<file path="src/rtl/ifu_fetch_buf.sv">
// rtl/ifu_fetch_buf.sv - instruction fetch unit with prefetch buffer
//
// Owns the fetch PC. Issues word reads to a one-cycle-latency instruction
// SRAM and buffers the returned words with their PC. Decode drains the buffer
// over a valid/ready handshake. A redirect flushes buffered and in-flight
// fetches and restarts fetch at redirect_pc.
//
// Parameters:
//   RESET_PC     fetch PC after reset (word aligned)
//   DEPTH        prefetch buffer entries (power of two, 2..8)
//
// Ports:
//   clk          clock, rising edge
//   rst          asynchronous active-high reset
//   ins_a        SRAM byte address (bits [1:0] always 0)
//   ins_e        SRAM fetch request
//   ins          SRAM read data, valid the cycle after the request edge
//   redirect     flush and restart fetch at redirect_pc
//   redirect_pc  restart address (bits [1:0] ignored)
//   out_vld      buffer head valid
//   out_rdy      decode accepts head
//   out_pc       PC of head entry
//   out_ins      instruction word of head entry
//
// Optional feature macro: IFU_JAL_PREDECODE_EN
//   When defined, a pushed JAL steers the next fetch to its target.

module ifu_fetch_buf #(
   parameter logic [15:0] RESET_PC = 16'h0000,
   parameter int          DEPTH    = 2
) (
   input  logic        clk,
   input  logic        rst,
   output logic [15:0] ins_a,
   output logic        ins_e,
   input  logic [31:0] ins,
   input  logic        redirect,
   input  logic [15:0] redirect_pc,
   output logic        out_vld,
   input  logic        out_rdy,
   output logic [15:0] out_pc,
   output logic [31:0] out_ins
);

   localparam int AW = (DEPTH > 1) ? $clog2(DEPTH) : 1;
   localparam int CW = AW + 1;

   logic [15:0]   pc;
   logic [15:0]   infl_pc;
   logic          infl;
   logic [15:0]   pc_mem  [DEPTH];
   logic [31:0]   ins_mem [DEPTH];
   logic [AW-1:0] rptr;
   logic [AW-1:0] wptr;
   logic [CW-1:0] count;

   logic          push;
   logic          pop;
   logic [CW:0]   occ_next;
   logic [15:0]   redirect_pc_al;
   logic [15:0]   pc_nxt;
   logic          infl_nxt;

   assign redirect_pc_al = redirect_pc & 16'hFFFC;

   // A handshake during a redirect cycle is not a transfer: the buffer is
   // being flushed anyway.
   assign pop  = out_vld && out_rdy && !redirect;
   assign push = infl && !redirect;

   // Occupancy the buffer must absorb if we issue now: stored entries plus
   // the in-flight word, minus what leaves this cycle.
   assign occ_next = {1'b0, count} + {{CW{1'b0}}, infl} - {{CW{1'b0}}, pop};
   assign ins_e    = !rst && !redirect && (occ_next < (CW+1)'(DEPTH));
   assign ins_a    = pc;

   assign out_vld  = (count != '0);
   assign out_pc   = pc_mem[rptr];
   assign out_ins  = ins_mem[rptr];

`ifdef IFU_JAL_PREDECODE_EN
   // J-immediate truncated to 16 bits: only imm[15:0] can affect the
   // 16-bit target.
   logic [15:0] j_imm;
   logic [15:0] jal_target;
   logic        jal_hit;

   assign j_imm      = {ins[15:12], ins[20], ins[30:21], 1'b0};
   assign jal_target = (infl_pc + j_imm) & 16'hFFFC;
   assign jal_hit    = push && (ins[6:0] == 7'b1101111);
`endif

   always_comb begin
      pc_nxt   = pc;
      infl_nxt = 1'b0;
      if (redirect) begin
         pc_nxt   = redirect_pc_al;
         infl_nxt = 1'b0;
      end else begin
         if (ins_e) begin
            pc_nxt = pc + 16'd4;
         end
         infl_nxt = ins_e;
`ifdef IFU_JAL_PREDECODE_EN
         // Any sequential request issued alongside the JAL push fetched
         // the fall-through word, so its response is dropped.
         if (jal_hit) begin
            pc_nxt   = jal_target;
            infl_nxt = 1'b0;
         end
`endif
      end
   end

   always_ff @(posedge clk or posedge rst) begin
      if (rst) begin
         pc      <= RESET_PC;
         infl    <= 1'b0;
         infl_pc <= '0;
         rptr    <= '0;
         wptr    <= '0;
         count   <= '0;
         for (int i = 0; i < DEPTH; i++) begin
            pc_mem[i]  <= '0;
            ins_mem[i] <= '0;
         end
      end else begin
         pc   <= pc_nxt;
         infl <= infl_nxt;
         if (ins_e) begin
            infl_pc <= pc;
         end
         if (redirect) begin
            rptr  <= '0;
            wptr  <= '0;
            count <= '0;
         end else begin
            if (push) begin
               pc_mem[wptr]  <= infl_pc;
               ins_mem[wptr] <= ins;
               wptr          <= wptr + AW'(1);
            end
            if (pop) begin
               rptr <= rptr + AW'(1);
            end
            count <= count + CW'(push) - CW'(pop);
         end
      end
   end

   // The issue rule keeps count + infl <= DEPTH, so a push into a full
   // buffer without a matching pop means that rule is broken.
   always @(posedge clk) begin
      if (!rst) begin
         assert (!(push && !pop && count == CW'(DEPTH)));
      end
   end

endmodule

</file>
<file path="config.mk">
export PLATFORM = asap7
export DESIGN_NAME = ifu_fetch_buf
export DESIGN_NICKNAME = d
export VERILOG_FILES = /design/src/rtl/ifu_fetch_buf.sv
export SDC_FILE = /design/constraint.sdc
export NUM_CORES = 1
export LEC_CHECK = 0
export ABC_AREA = 1
export BUFFER_PORTS_ARGS = -buffer_cell BUFx2_ASAP7_75t_R
export CORE_MARGIN = 2.5
export CORE_UTILIZATION = 60
export CORNER = TC
export CTS_CLUSTER_DIAMETER = 30
export DETAILED_ROUTE_END_ITERATION = 10
export PLACE_DENSITY = 0.82
export SETUP_SLACK_MARGIN = 40.0
export SLEW_MARGIN = 20
export SYNTH_ARGS = -nofsm -noshare
export SYNTH_HDL_FRONTEND = slang
export SYNTH_SLANG_ARGS = --single-unit
</file>
<file path="constraint.sdc">
# times in ps, capacitances in fF
create_clock -name clk -period 530 [get_ports clk]
set_input_delay 53 -clock clk [delete_from_list [all_inputs] [get_ports clk]]
set_output_delay 53 -clock clk [all_outputs]
set_load 1 [all_outputs]
</file>
=== Word level (Yosys, flattened, before mapping) ===
Index checks and enable logic that the tools add are counted.

* Bits in registers: 133
* Input bits: 52
* Output and inout bits: 66
* Logic and storage cells: 57

* Add/subtract/negate cells: 7
* Magnitude comparators: 4
* Muxes and demuxes: 20
* Bitwise operators: 3
* Reductions and logical operators: 13

{| class="wikitable"
|+ Operator list
! operator !! number
|-
| 32-bit 2-to-1 mux || 4
|-
| 16-bit 2-to-1 mux || 6
|-
| 64-bit bitwise mux || 1
|-
| 32-bit bitwise mux || 1
|-
| 32-bit demux with 1-bit select || 1
|-
| 16-bit by 3-bit adder with 16-bit output (second input constant) || 1
|-
| 16-bit demux with 1-bit select || 1
|-
| 2-bit nonzero test || 4
|-
| 1-bit logical AND || 6
|-
| 1-bit 2-to-1 mux || 5
|-
| 2-bit greater-or-equal comparator (second input constant) || 2
|-
| 1-bit NOT with 2-bit output || 2
|-
| 2-bit by 1-bit adder with 3-bit output || 1
|-
| 3-bit by 2-bit less-than comparator with 1-bit output (second input constant) || 1
|-
| 3-bit by 1-bit subtractor with 3-bit output || 1
|-
| 1-bit adder (second input constant) || 2
|-
| 2-bit by 1-bit adder with 2-bit output || 1
|-
| 1-bit zero test || 2
|-
| 2-bit by 1-bit less-than comparator with 1-bit output (second input constant) || 1
|-
| 2-bit 2-to-1 mux || 1
|-
| 2-bit AND reduction || 1
|-
| 2-bit by 1-bit subtractor with 2-bit output || 1
|-
| 1-bit NOT || 1
|}

=== Logic depth before layout (Yosys ltp) ===
Gate-level depths: netlist of run 1.

* Depth after elaboration: 8
* Gate-level depth with buffers: 9
* Mapped depth without buffers: 7

=== Least setup slack after synthesis of run 1 ===
Ideal clock, no wire load.

* Kind: register -> output
* From: reg count[1]
* To: out ins_e
* Arrival: 199.1 ps
* Required time: 477.0 ps
* Setup slack: 277.9 ps
* Stages on the path, launching flop included: 7
* Buffers on the path: 2
* Cell sequence: DFFASRHQNx1 -> INVx1 -> NAND3x1 -> AOI21x1 -> NOR2x1 -> BUFx6f -> BUFx12f

* Word-level cells in the longest chain between the ends: 6
* Elaborated cells between the ends (all ways): 7
* Those cells by class: add/sub (2); order compare (1); reduce/logical (4)

{| class="wikitable"
|+ RTL lines
! item !! RTL line !! source
|-
| start, declared || 55 || <nowiki>logic [CW-1:0] count;</nowiki>
|-
| start signal, assigned || 146 || <nowiki>count <= count + CW'(push) - CW'(pop);</nowiki>
|-
| branches (longest 3 deep; another with 2-bit by 1-bit adder with 3-bit output) || -- ||
|-
| 3-bit by 1-bit subtractor with 3-bit output * || 73 || <nowiki>assign occ_next = {1'b0, count} + {{CW{1'b0}}, infl} - {{CW{1'b0}}, pop};</nowiki>
|-
| 3-bit by 2-bit less-than comparator with 1-bit output * || 74 || <nowiki>assign ins_e = !rst && !redirect && (occ_next < (CW+1)'(DEPTH));</nowiki>
|-
| 1-bit logical AND * || 74 ||
|-
| end, declared || 35 || <nowiki>output logic ins_e,</nowiki>
|}

Every way passes the cells marked *.

=== Worst setup path after layout of run 1 ===
* From: reg rptr
* To: out out_pc[10]

* Word-level cells in the longest chain between the ends: 4

{| class="wikitable"
|+ RTL lines
! item !! RTL line !! source
|-
| start, declared || 53 || <nowiki>logic [AW-1:0] rptr;</nowiki>
|-
| start signal, assigned || 144 || <nowiki>rptr <= rptr + AW'(1);</nowiki>
|-
| 1-bit NOT with 2-bit output (implied by the code) || 78 || <nowiki>assign out_pc = pc_mem[rptr];</nowiki>
|-
| 16-bit 2-to-1 mux (implied by the code) (3 in a row) || 78 ||
|-
| end, declared || 41 || <nowiki>output logic [15:0] out_pc,</nowiki>
|}

Every way passes these cells. The select of a mux whose other input is x is not followed.

==> flow_summary.ini, run 1 <==
[drt]
wl_per_cell_um = 1.93
wirelength_um = 1960
drc = 0
drtIter0Drc = 138
viasPerCell = 6.49
num_vias = 6597
drt_pass1_iterations = 4
detail-route-antenna-nets = 0

[setup_path]
critPathCaptureType = output pin
worst-path-max-fanout = 65
worstSetupStartpointType = flop
critical_path_required_ps = 477
crit_type = flop to output pin
worst_ep_arrival_time_ps = 327

[pwr]
vdd_ir_drop_max_mv = 2.50
cellLeakagePower_uw = 0.0741
power_density_mw_per_mm2 = 8210

[synthesis]
synthSimpleGateAreaFrac_pct = 20.0
synth_xor_area_share_pct = 1.37
ys_seq_area_share_pct = 50.7
synth.most_common_cell = DFFASRHQNx1
ys_warn_count = 1
synthTopCellsByCount = DFFASRHQNx1 (125), AO21x1 (103), NOR2x1 (84)
synth_top_cell_by_area = DFFASRHQNx1
synth_comb_area_leader = simple AND/OR/NAND/NOR gates
ys_seq_elements = 125
synth-compound-area-share_pct = 19.6
synth_area_leaders = DFFASRHQNx1 (51%), AO21x1 (9.6%), NOR2x1 (7.9%)
synthesis.area_um2 = 93.5
netlist_instances = 657
synth_cell_types = 27
async_flop_share_pct = 100
avgSynthCellArea_um2 = 0.142
synth_top_area_share_pct = 50.7
ys.flop_type = DFFASRHQNx1
synth-adder-area-share_pct = 0

[outcome]
status = completed

[clock_tree]
path_clk_slew_ps = 14
cts_buffers = 17
clock_sinks = 125
clock_latency_ps = 82
clk_root_buffer_cell = BUFx4
hold_buffers = 37
clk_path_buf_depth = 2
post_cts.resized_instances = 0
cts_setup_buffers = 0
cts_tree = built
htree_levels = 4

[floorplan]
rows = 45
num_io_pins = 118
initial_core_util_pct = 62.0
die-area_um2 = 306
die_w_um = 17.5
core_area_um2 = 151
die_h_um = 17.5

[placed_design]
numPortBuffers = 111
dpl_cell_area_um2 = 106
gp_congestion = 0.559
dp_hpwl_um = 1360

[sta]
fin_crit_sh_pct = 71.7
slew_violations = 0
setup_viol = 0
slew_headroom_pct = 22.3
tightest_slew_ps = 249
max_clock_freq_mhz = 2630
skew_ps = 4.96
setup_tns_ps = 0
min_period_ps = 380
grt_setup_unrepaired = no
finalHoldViolCount = 0

[flow_run]
drv_cap = 0

[grt]
grt_max_degree = 94
grt.total_usage_pct = 7.77
grt_first_pass_wirelength_um = 3090
grt_pass1_vias = 6130
grt_overflow_total = 0

[worst_hold_path]
hold_path_class = input pin to flop

[finish]
final_nets = 970
antenna_cells = 0
area_delta_synth_final_pct = 22.8
fin_area_um2 = 115
drive_gt1_share_pct = 29.9
[state kept, by name, summed over array words and instances (netlist names)]
name,flops
count,2
infl,1
infl_pc,14
ins_a,14
ins_mem,64
pc_mem,28
rptr,1
wptr,1
[cell families (layout without fill, tap and decap cells)]
kind of cell              after synthesis  count (layout)
and+or+nand+nor                       206             206
other                                   2             129
AOI/OAI and AO/OA                     190             190
buffers and inverters                 126             269
xor gates and xnor gates                8               8
DFF                                   125             125
[report_power, final]
group	leakage, µW	switching, µW	total (µW)	internal, µW
sequential	0.0207	47.8	371	323
clock	0.00704	100	284	184
combinational	0.0464	134	287	153
total	0.0741	282	942	660
[per-layer routing]
layer	up-vias	routed length (µm)	GRT usage, %
M1	2476	-	-
M2	3546	668	16.5
M3	486	959	15.5
M4	89	252	3.45
M5	0	77	2.46
M6	0	0	0
M7	-	0	0
[per-stage QoR]
| step | total power, µW | instances | utilization (%) | setup WS [ps] | hold WS, ps |
|---|---|---|---|---|---|
| after detailed placement | 656 | 948 | 70.5 | 148 | 60.1 |
| final | 942 | 1017 | 76.1 | 150 | 5.13 |
| after global placement | 648 | 948 | 70.5 | 155 | 59.2 |
| after CTS | 944 | 1013 | 75.6 | 154 | 3.50 |
| after floorplan | 586 | 784 | - | 141 | 57.9 |
| after global routing | 974 | 1017 | 76.1 | 137 | 1.98 |
[critical path: stages (launching register included)]
cell	delay [ps]
DFFASRHQNx1	60
BUFx3	71
NAND2x1	41
OA21x2	27
BUFx2	21
[layout by cell type, fill, tap and decap left out]
cell,instances
AND2x4,1
NOR2x1,84
NAND2x2,1
TIEHIx1,125
NOR3x1,2
NOR2x2,3
OAI21x1,14
DFFASRHQNx1,125
BUFx2,154
BUFx6f,2
AO21x1,103
AO21x2,14
OR2x2,2
NAND2x1,69
BUFx4,1
INVx3,1
XOR2x2,8
NAND3x1,3
BUFx10,17
INVx1,79
OA21x2,51
INVx2,2
TIELOx1,4
BUFx3,5
AND3x1,34
BUFx8,6
AOI22x1,4
AND2x2,7
AOI21x1,4
BUFx16f,2
[cell type report]
| cell class | instances | area, µm² |
|---|---|---|
| clock buffer | 28 | 4.91 |
| tap | 90 | 2.62 |
| multi-input combinational | 404 | 38.3 |
| tie | 129 | 5.64 |
| inverter | 82 | 3.65 |
| timing repair buffer | 159 | 12.3 |
| sequential | 125 | 47.4 |
| fill | 739 | 36.1 |
[worst paths after layout]
check	startpoint	end	slack, ps	cells past startpoint
worst min register to register	ins_a[6]$_DFFE_PP0P_	ins_a[6]$_DFFE_PP0P_	61	1
worst max register to register	infl$_DFF_PP0_	ins_mem[33]$_DFFE_PP0P_	166	5
min in group asynchronous	rst	count[1]$_DFF_PP0_	14	4
max in group asynchronous	rst	infl_pc[5]$_DFFE_PP0P_	384	6
worst min-delay path	redirect_pc[14]	ins_a[14]$_DFFE_PP0P_	5	4
worst max-delay path	rptr$_DFFE_PP0P_	out_pc[10]	150	4
Power figures use the tool's default switching activity.
==> inputs of run 2 (changes only) <==
--- a/config.mk
+++ b/config.mk
@@ -5,14 +5,14 @@
 export SDC_FILE = /design/constraint.sdc
 export NUM_CORES = 1
 export LEC_CHECK = 0
-export ABC_AREA = 1
+export ABC_AREA = 0
 export BUFFER_PORTS_ARGS = -buffer_cell BUFx2_ASAP7_75t_R
 export CORE_MARGIN = 2.5
-export CORE_UTILIZATION = 60
+export CORE_UTILIZATION = 52
 export CORNER = TC
 export CTS_CLUSTER_DIAMETER = 30
 export DETAILED_ROUTE_END_ITERATION = 10
-export PLACE_DENSITY = 0.82
+export PLACE_DENSITY = 0.76
 export SETUP_SLACK_MARGIN = 40.0
 export SLEW_MARGIN = 20
 export SYNTH_ARGS = -nofsm -noshare
==> constraint.sdc (replaced) <==
# times in ps, capacitances in fF
create_clock -name clk -period 320 [get_ports clk]
set_input_delay 32 -clock clk [delete_from_list [all_inputs] [get_ports clk]]
set_output_delay 32 -clock clk [all_outputs]
set_load 1 [all_outputs]
==> run 2 against run 1 <==
Compared with the run above: worst hold slack worse by 2.0 ps; highest routed layer unchanged; sequential cell count is the same; final cell count up 5.0%; register-to-register slack worse by 130 ps; critical path type unchanged; non-clock buffer count increased by 73; clock skew increased by 0.98 ps; first-iteration DRC count grew 13%; combinational power increased by 59%; sequential power increased by 77%; critical endpoint is now out_pc[8]; sequential share of layout area down 2.0 points.
==> flow_summary.ini, run 2 <==
[outcome]
status = completed

[finish]
largestRegisters = ins_mem: 64 flops, pc_mem: 28 flops
final_nets = 1012
largest-register = ins_mem
area_delta_synth_final_pct = 33.0
antenna_cells = 0
largest_reg_flops = 64
layout_common_cells = BUFx2 (205), OA21x2 (141), DFFASRHQNx1 (125), TIEHIx1 (125), NAND2x1 (103)
final_common_cell = BUFx2
drive_gt1_share_pct = 48.8

[setup_path]
worstSetupStartpointType = flop
crit_slowest_cell = DFFASRHQNx1
cp_num_buf_inv = 3
cpPeakStageDelay_ps = 60
crit_type = flop to output pin
critPathCaptureType = output pin
critPathTopFamily = buffers and inverters
worst-path-max-fanout = 39
cp_cell_sequence = BUFx6f -> BUFx12f -> OA21x2 -> BUFx2
critical_path_required_ps = 288
worst_ep_arrival_time_ps = 264

[grt]
grt_overflow_total = 0
grt_max_degree = 79
grt.total_usage_pct = 7.91
grt_first_pass_wirelength_um = 3380
grt_pass1_vias = 6518

[flow_run]
drv_cap = 0

[drt]
drc = 0
num_vias = 6916
drt_pass1_iterations = 4
wirelength_um = 2170
drtIter0Drc = 156
detail-route-antenna-nets = 0
viasPerCell = 6.48
wl_per_cell_um = 2.03

[synthesis]
synth_top_cell_by_area = DFFASRHQNx1
ys_seq_elements = 125
ys_warn_count = 1
async_flop_share_pct = 100
synthTopCellsByCount = OA21x2 (141), DFFASRHQNx1 (125), NAND2x1 (105)
ys_seq_area_share_pct = 52.2
netlist_instances = 623
ys.flop_type = DFFASRHQNx1
synth_top_area_share_pct = 52.2
avgSynthCellArea_um2 = 0.146
synthesis.area_um2 = 90.8
synth_cell_types = 27
synth.most_common_cell = OA21x2
synth_area_leaders = DFFASRHQNx1 (52%), OA21x2 (16%), NAND2x1 (10%)

[sta]
fin_crit_sh_pct = 92.6
finalHoldViolCount = 0
grt_setup_unrepaired = yes
max_clock_freq_mhz = 3370
setup_tns_ps = 0
slew_headroom_pct = 59.0
tightest_slew_ps = 131
min_period_ps = 296
slew_violations = 0
setup_viol = 0
skew_ps = 5.94

[floorplan]
rows = 48
die_w_um = 18.2
initial_core_util_pct = 53.2
die-area_um2 = 332
die_h_um = 18.2
core_area_um2 = 171
num_io_pins = 118

[clock_tree]
cts_tree = built
clk_root_buffer_cell = BUFx4
path_clk_slew_ps = 14
htree_levels = 4
clock_latency_ps = 84
cts_buffers = 17
clock_sinks = 125
clk_path_buf_depth = 2

[pwr]
power_frac_seq_pct = 40.5
intPower_uw = 1170
power_density_mw_per_mm2 = 13400
cellLeakagePower_uw = 0.0918
p_sw_share_pct = 27.6
power.share.clock_pct = 31.3
p_switching_uw = 446
p_comb_share_pct = 28.2
vdd_ir_drop_max_mv = 5.48
p_total_uw = 1620

[worst_hold_path]
hold_path_class = input pin to flop

[placed_design]
numPortBuffers = 111
gp_congestion = 0.552
dp_hpwl_um = 1380
-- run 2: cell types whose count changed in the layout (fill, tap and decap cells not counted), sizes merged, moves of 14 or more --
cell   previous run  this run
OA21             51       141
AOI21             4        18
OR2               2        37
BUF             187       260
AND3             34         6
AO21            117        21
NOR2             87         2
OAI21            14         0
NAND2            70       105
-- run 2: power groups by stage --
stage                     Clock (µW)  Sequential (µW)  Combinational, µW
after floorplan                    0              656                323
after global placement             0              660                413
after detailed placement           0              664                420
after CTS                        509              655                454
after global routing             526              661                480
final                            506              655                456
-- run 2: worst reg2reg max path, delay by kind of cell, from the launching register on --
family,cells,stage delay [ps]
AOI/OAI and AO/OA,2,41
buffers and inverters,1,27
and+or+nand+nor,3,140
DFF,1,62
-- run 2: stage by stage --
step	setup slack [ps]	instances	util [%]	hold WS, ps	instance area (µm²)
finish	23.6	1068	70.7	3.13	121
global route	15.4	1068	70.7	0.0112	121
CTS	23.9	1062	70.1	1.02	120
detailed placement	28.7	926	61.8	56.8	106
global placement	32.4	926	61.8	55.7	106
floorplan	35.1	750	-	39.1	96.5
-- run 2: cells by family (layout without fill, tap and decap cells) --
family / count (synthesis) / count (layout) / synth area share, %
compound gates: 192 / 192 / 22.0
xor+xnor: 4 / 4 / 0.706
buf+inv: 114 / 336 / 6.92
flops: 125 / 125 / 52.2
other cells: 2 / 129 / 0.0963
simple gates: 186 / 186 / 18.1
-- run 2: metal layers --
layer / vias up / wire [µm] / track usage [%]
M7: - / 0 / 0
M6: 0 / 0 / 0
M5: 0 / 63 / 1.93
M4: 65 / 264 / 3.55
M3: 487 / 1110 / 16.4
M2: 3808 / 734 / 16.6
M1: 2556 / - / -
-- run 2: layout make-up --
| class | instances | area (µm²) |
|---|---|---|
| clock buffer | 28 | 5.18 |
| fill | 868 | 50.0 |
| sequential | 125 | 47.4 |
| clock inverter | 3 | 0.219 |
| multi-input combinational | 382 | 37.2 |
| inverter | 72 | 3.22 |
| tie | 129 | 5.64 |
| tap | 96 | 2.80 |
| timing repair buffer | 232 | 19.0 |
| timing repair inverter | 1 | 0.0583 |
-- run 2: repair_timing --
action,CTS,global route
gates cloned,4,1
resized for setup,18,13
setup endpoints to repair,62,112
setup buffers,11,2
hold buffers,90,3
hold endpoints to repair,118,3
pin swaps,3,5
-- run 2: final timing paths --
kind / slack, ps / cells past startpoint / start / to
max in group asynchronous: 185 / 5 / rst / ins_mem[28]$_DFFE_PP0P_
min in group asynchronous: 18 / 4 / rst / ins_a[8]$_DFFE_PP0P_
max reg2reg: 40 / 6 / ins_a[3]$_DFFE_PP0P_ / ins_a[15]$_DFFE_PP0P_
max: 24 / 4 / rptr$_DFFE_PP0P_ / out_pc[8]
min: 3 / 4 / redirect_pc[13] / ins_a[13]$_DFFE_PP0P_
min reg2reg: 58 / 1 / pc_mem[24]$_DFFE_PP0P_ / pc_mem[24]$_DFFE_PP0P_
==> inputs of run 3 (changes only) <==
--- a/config.mk
+++ b/config.mk
@@ -12,7 +12,7 @@
 export CORNER = TC
 export CTS_CLUSTER_DIAMETER = 30
 export DETAILED_ROUTE_END_ITERATION = 10
-export PLACE_DENSITY = 0.76
+export PLACE_DENSITY = 0.86
 export SETUP_SLACK_MARGIN = 40.0
 export SLEW_MARGIN = 20
 export SYNTH_ARGS = -nofsm -noshare
==> run 3 against run 2 <==
Compared with the run above: clock power shrank 5.1%; total power grew 0.90%; worst setup slack lost 6.6 ps; sequential share of layout area shrank 1.0 points; largest cell class unchanged.
==> flow_summary.ini, run 3 (synthesized netlist as in run 2, its figures left out) <==
[floorplan]
initial_core_util_pct = 53.2
rows = 48
die_w_um = 18.2
die_h_um = 18.2
core_area_um2 = 171
die-area_um2 = 332
num_io_pins = 118

[sta]
skew_ps = 5.60
min_period_ps = 303
finalHoldViolCount = 0
setup_viol = 0
fin_crit_sh_pct = 94.7
grt_setup_unrepaired = yes
tightest_slew_ps = 146
slew_headroom_pct = 54.4
slew_violations = 0
setup_tns_ps = 0
max_clock_freq_mhz = 3300

[finish]
largest-register = ins_mem
multi_input_area_um2 = 39.1
final_common_cell = BUFx2
area_delta_synth_final_pct = 36.6
fill_cells = 757
layout_common_cells = BUFx2 (171), OA21x2 (141), DFFASRHQNx1 (125), TIEHIx1 (125), NAND2x1 (71)
largestRegisters = ins_mem: 64 flops, pc_mem: 28 flops
antenna_cells = 0
seq_area_um2 = 47.4
largest_reg_flops = 64
drive_gt1_share_pct = 52.3
final_nets = 1021
finalNonFillerCells = 1078

[drt]
drtIter0Drc = 104
drc = 0
wl_m4_um = 290
wl_m2_um = 707
route.m3.wl_um = 1010
wl_per_cell_um = 1.93
viasPerCell = 6.37
num_vias = 6862
wirelength_um = 2090
drt_pass1_iterations = 4
detail-route-antenna-nets = 0

[placed_design]
dp_hpwl_um = 1300
dp_cells = 927
numPortBuffers = 111
gp_congestion = 0.552

[setup_path]
rrSetupSlack_ps = 42
critical_path_required_ps = 288
cp_num_buf_inv = 3
crit_cells = 5
critPathTopFamily = buffers and inverters
worst_ep_arrival_time_ps = 271
cpPeakStageDelay_ps = 64
worst-path-max-fanout = 8
cp_cell_sequence = BUFx6f -> BUFx12f -> NAND2x2 -> OA21x2 -> BUFx3
worstSetupStartpointType = flop
crit_slowest_cell = DFFASRHQNx1
reg2reg_depth = 7
crit_type = flop to output pin
critPathCaptureType = output pin

[pwr]
p_total_uw = 1630
power_density_mw_per_mm2 = 13100
vdd_ir_drop_max_mv = 4.40
cellLeakagePower_uw = 0.0969

[worst_hold_path]
min_path_cells = 4
hold_path_class = input pin to flop

[clock_tree]
clock_latency_ps = 84
htree_levels = 4
clk_path_buf_depth = 2
cts_buffers = 17
clock_sinks = 125
clk_root_buffer_cell = BUFx4
cts_tree = built
path_clk_slew_ps = 14

[grt]
grt_pass1_vias = 6227
grt_first_pass_wirelength_um = 3270
use_m4_pct = 3.63
grt.total_usage_pct = 7.77
m3_usage_pct = 15.3
busiest_layer = M2
gr-usage-m2_pct = 17.0
grt_overflow_total = 0
grt_max_degree = 79

[flow_run]
drv_cap = 0

[outcome]
status = completed
[run 3: metrics by stage]
| step | area [µm²] | hold WS (ps) | util, % | setup WS (ps) |
|---|---|---|---|---|
| global placement | 106 | 55.6 | 61.9 | 40.6 |
| CTS | 123 | 0.137 | 72.1 | 13.3 |
| detailed placement | 106 | 56.8 | 61.9 | 37.5 |
| global route | 124 | 0.0554 | 72.7 | 6.92 |
| floorplan | 96.5 | 39.1 | - | 35.1 |
| finish | 124 | 4.31 | 72.7 | 17.0 |
[run 3: final cells by class]
class                      count  share of cell area, %
clock buffer                  24                   3.58
clock inverter                 8                  0.529
inverter                      72                   2.60
multi-input combinational    382                   31.5
sequential                   125                   38.2
tap                           96                   2.26
tie                          129                   4.55
timing repair buffer         241                   16.7
timing repair inverter         1                 0.0588
[run 3: worst reg2reg max path, stage by stage, from the launching register on]
cell and delay [ps]:
DFFASRHQNx1 72, OA21x2 32, AOI21x1 11, OR3x2 44, BUFx3 28, BUFx12f 25
NAND2x1 25, OA21x2 24
[run 3: final timing paths]
path	from	to
worst max register to register	count[0]$_DFF_PP0_	infl_pc[2]$_DFFE_PP0P_
worst max-delay path	rptr$_DFFE_PP0P_	out_pc[2]
worst min register to register	pc_mem[29]$_DFFE_PP0P_	pc_mem[29]$_DFFE_PP0P_
min in group asynchronous	rst	ins_a[14]$_DFFE_PP0P_
max in group asynchronous	rst	ins_mem[20]$_DFFE_PP0P_
worst min-delay path	redirect_pc[11]	ins_a[11]$_DFFE_PP0P_
[run 3: power breakdown]
group	total (µW)	leakage (µW)	switching (µW)	internal, µW
clock	480	0.00724	188	292
sequential	664	0.0229	80.1	584
combinational	488	0.0667	199	288
[run 3: what timing repair did]
item	CTS	global route
setup buffers	11	4
hold buffers	91	4
hold endpoints to repair	118	4
gates cloned	9	0
endpoints found under the setup margin	65	73
pin swaps	24	6
resized for setup	107	5
[run 3: routing by layer]
layer | vias up | share of wire, %
M1 | 2575 | -
M2 | 3714 | 34
M3 | 493 | 48
M4 | 80 | 14
M5 | 0 | 3.6
M6 | 0 | 0
M7 | - | 0
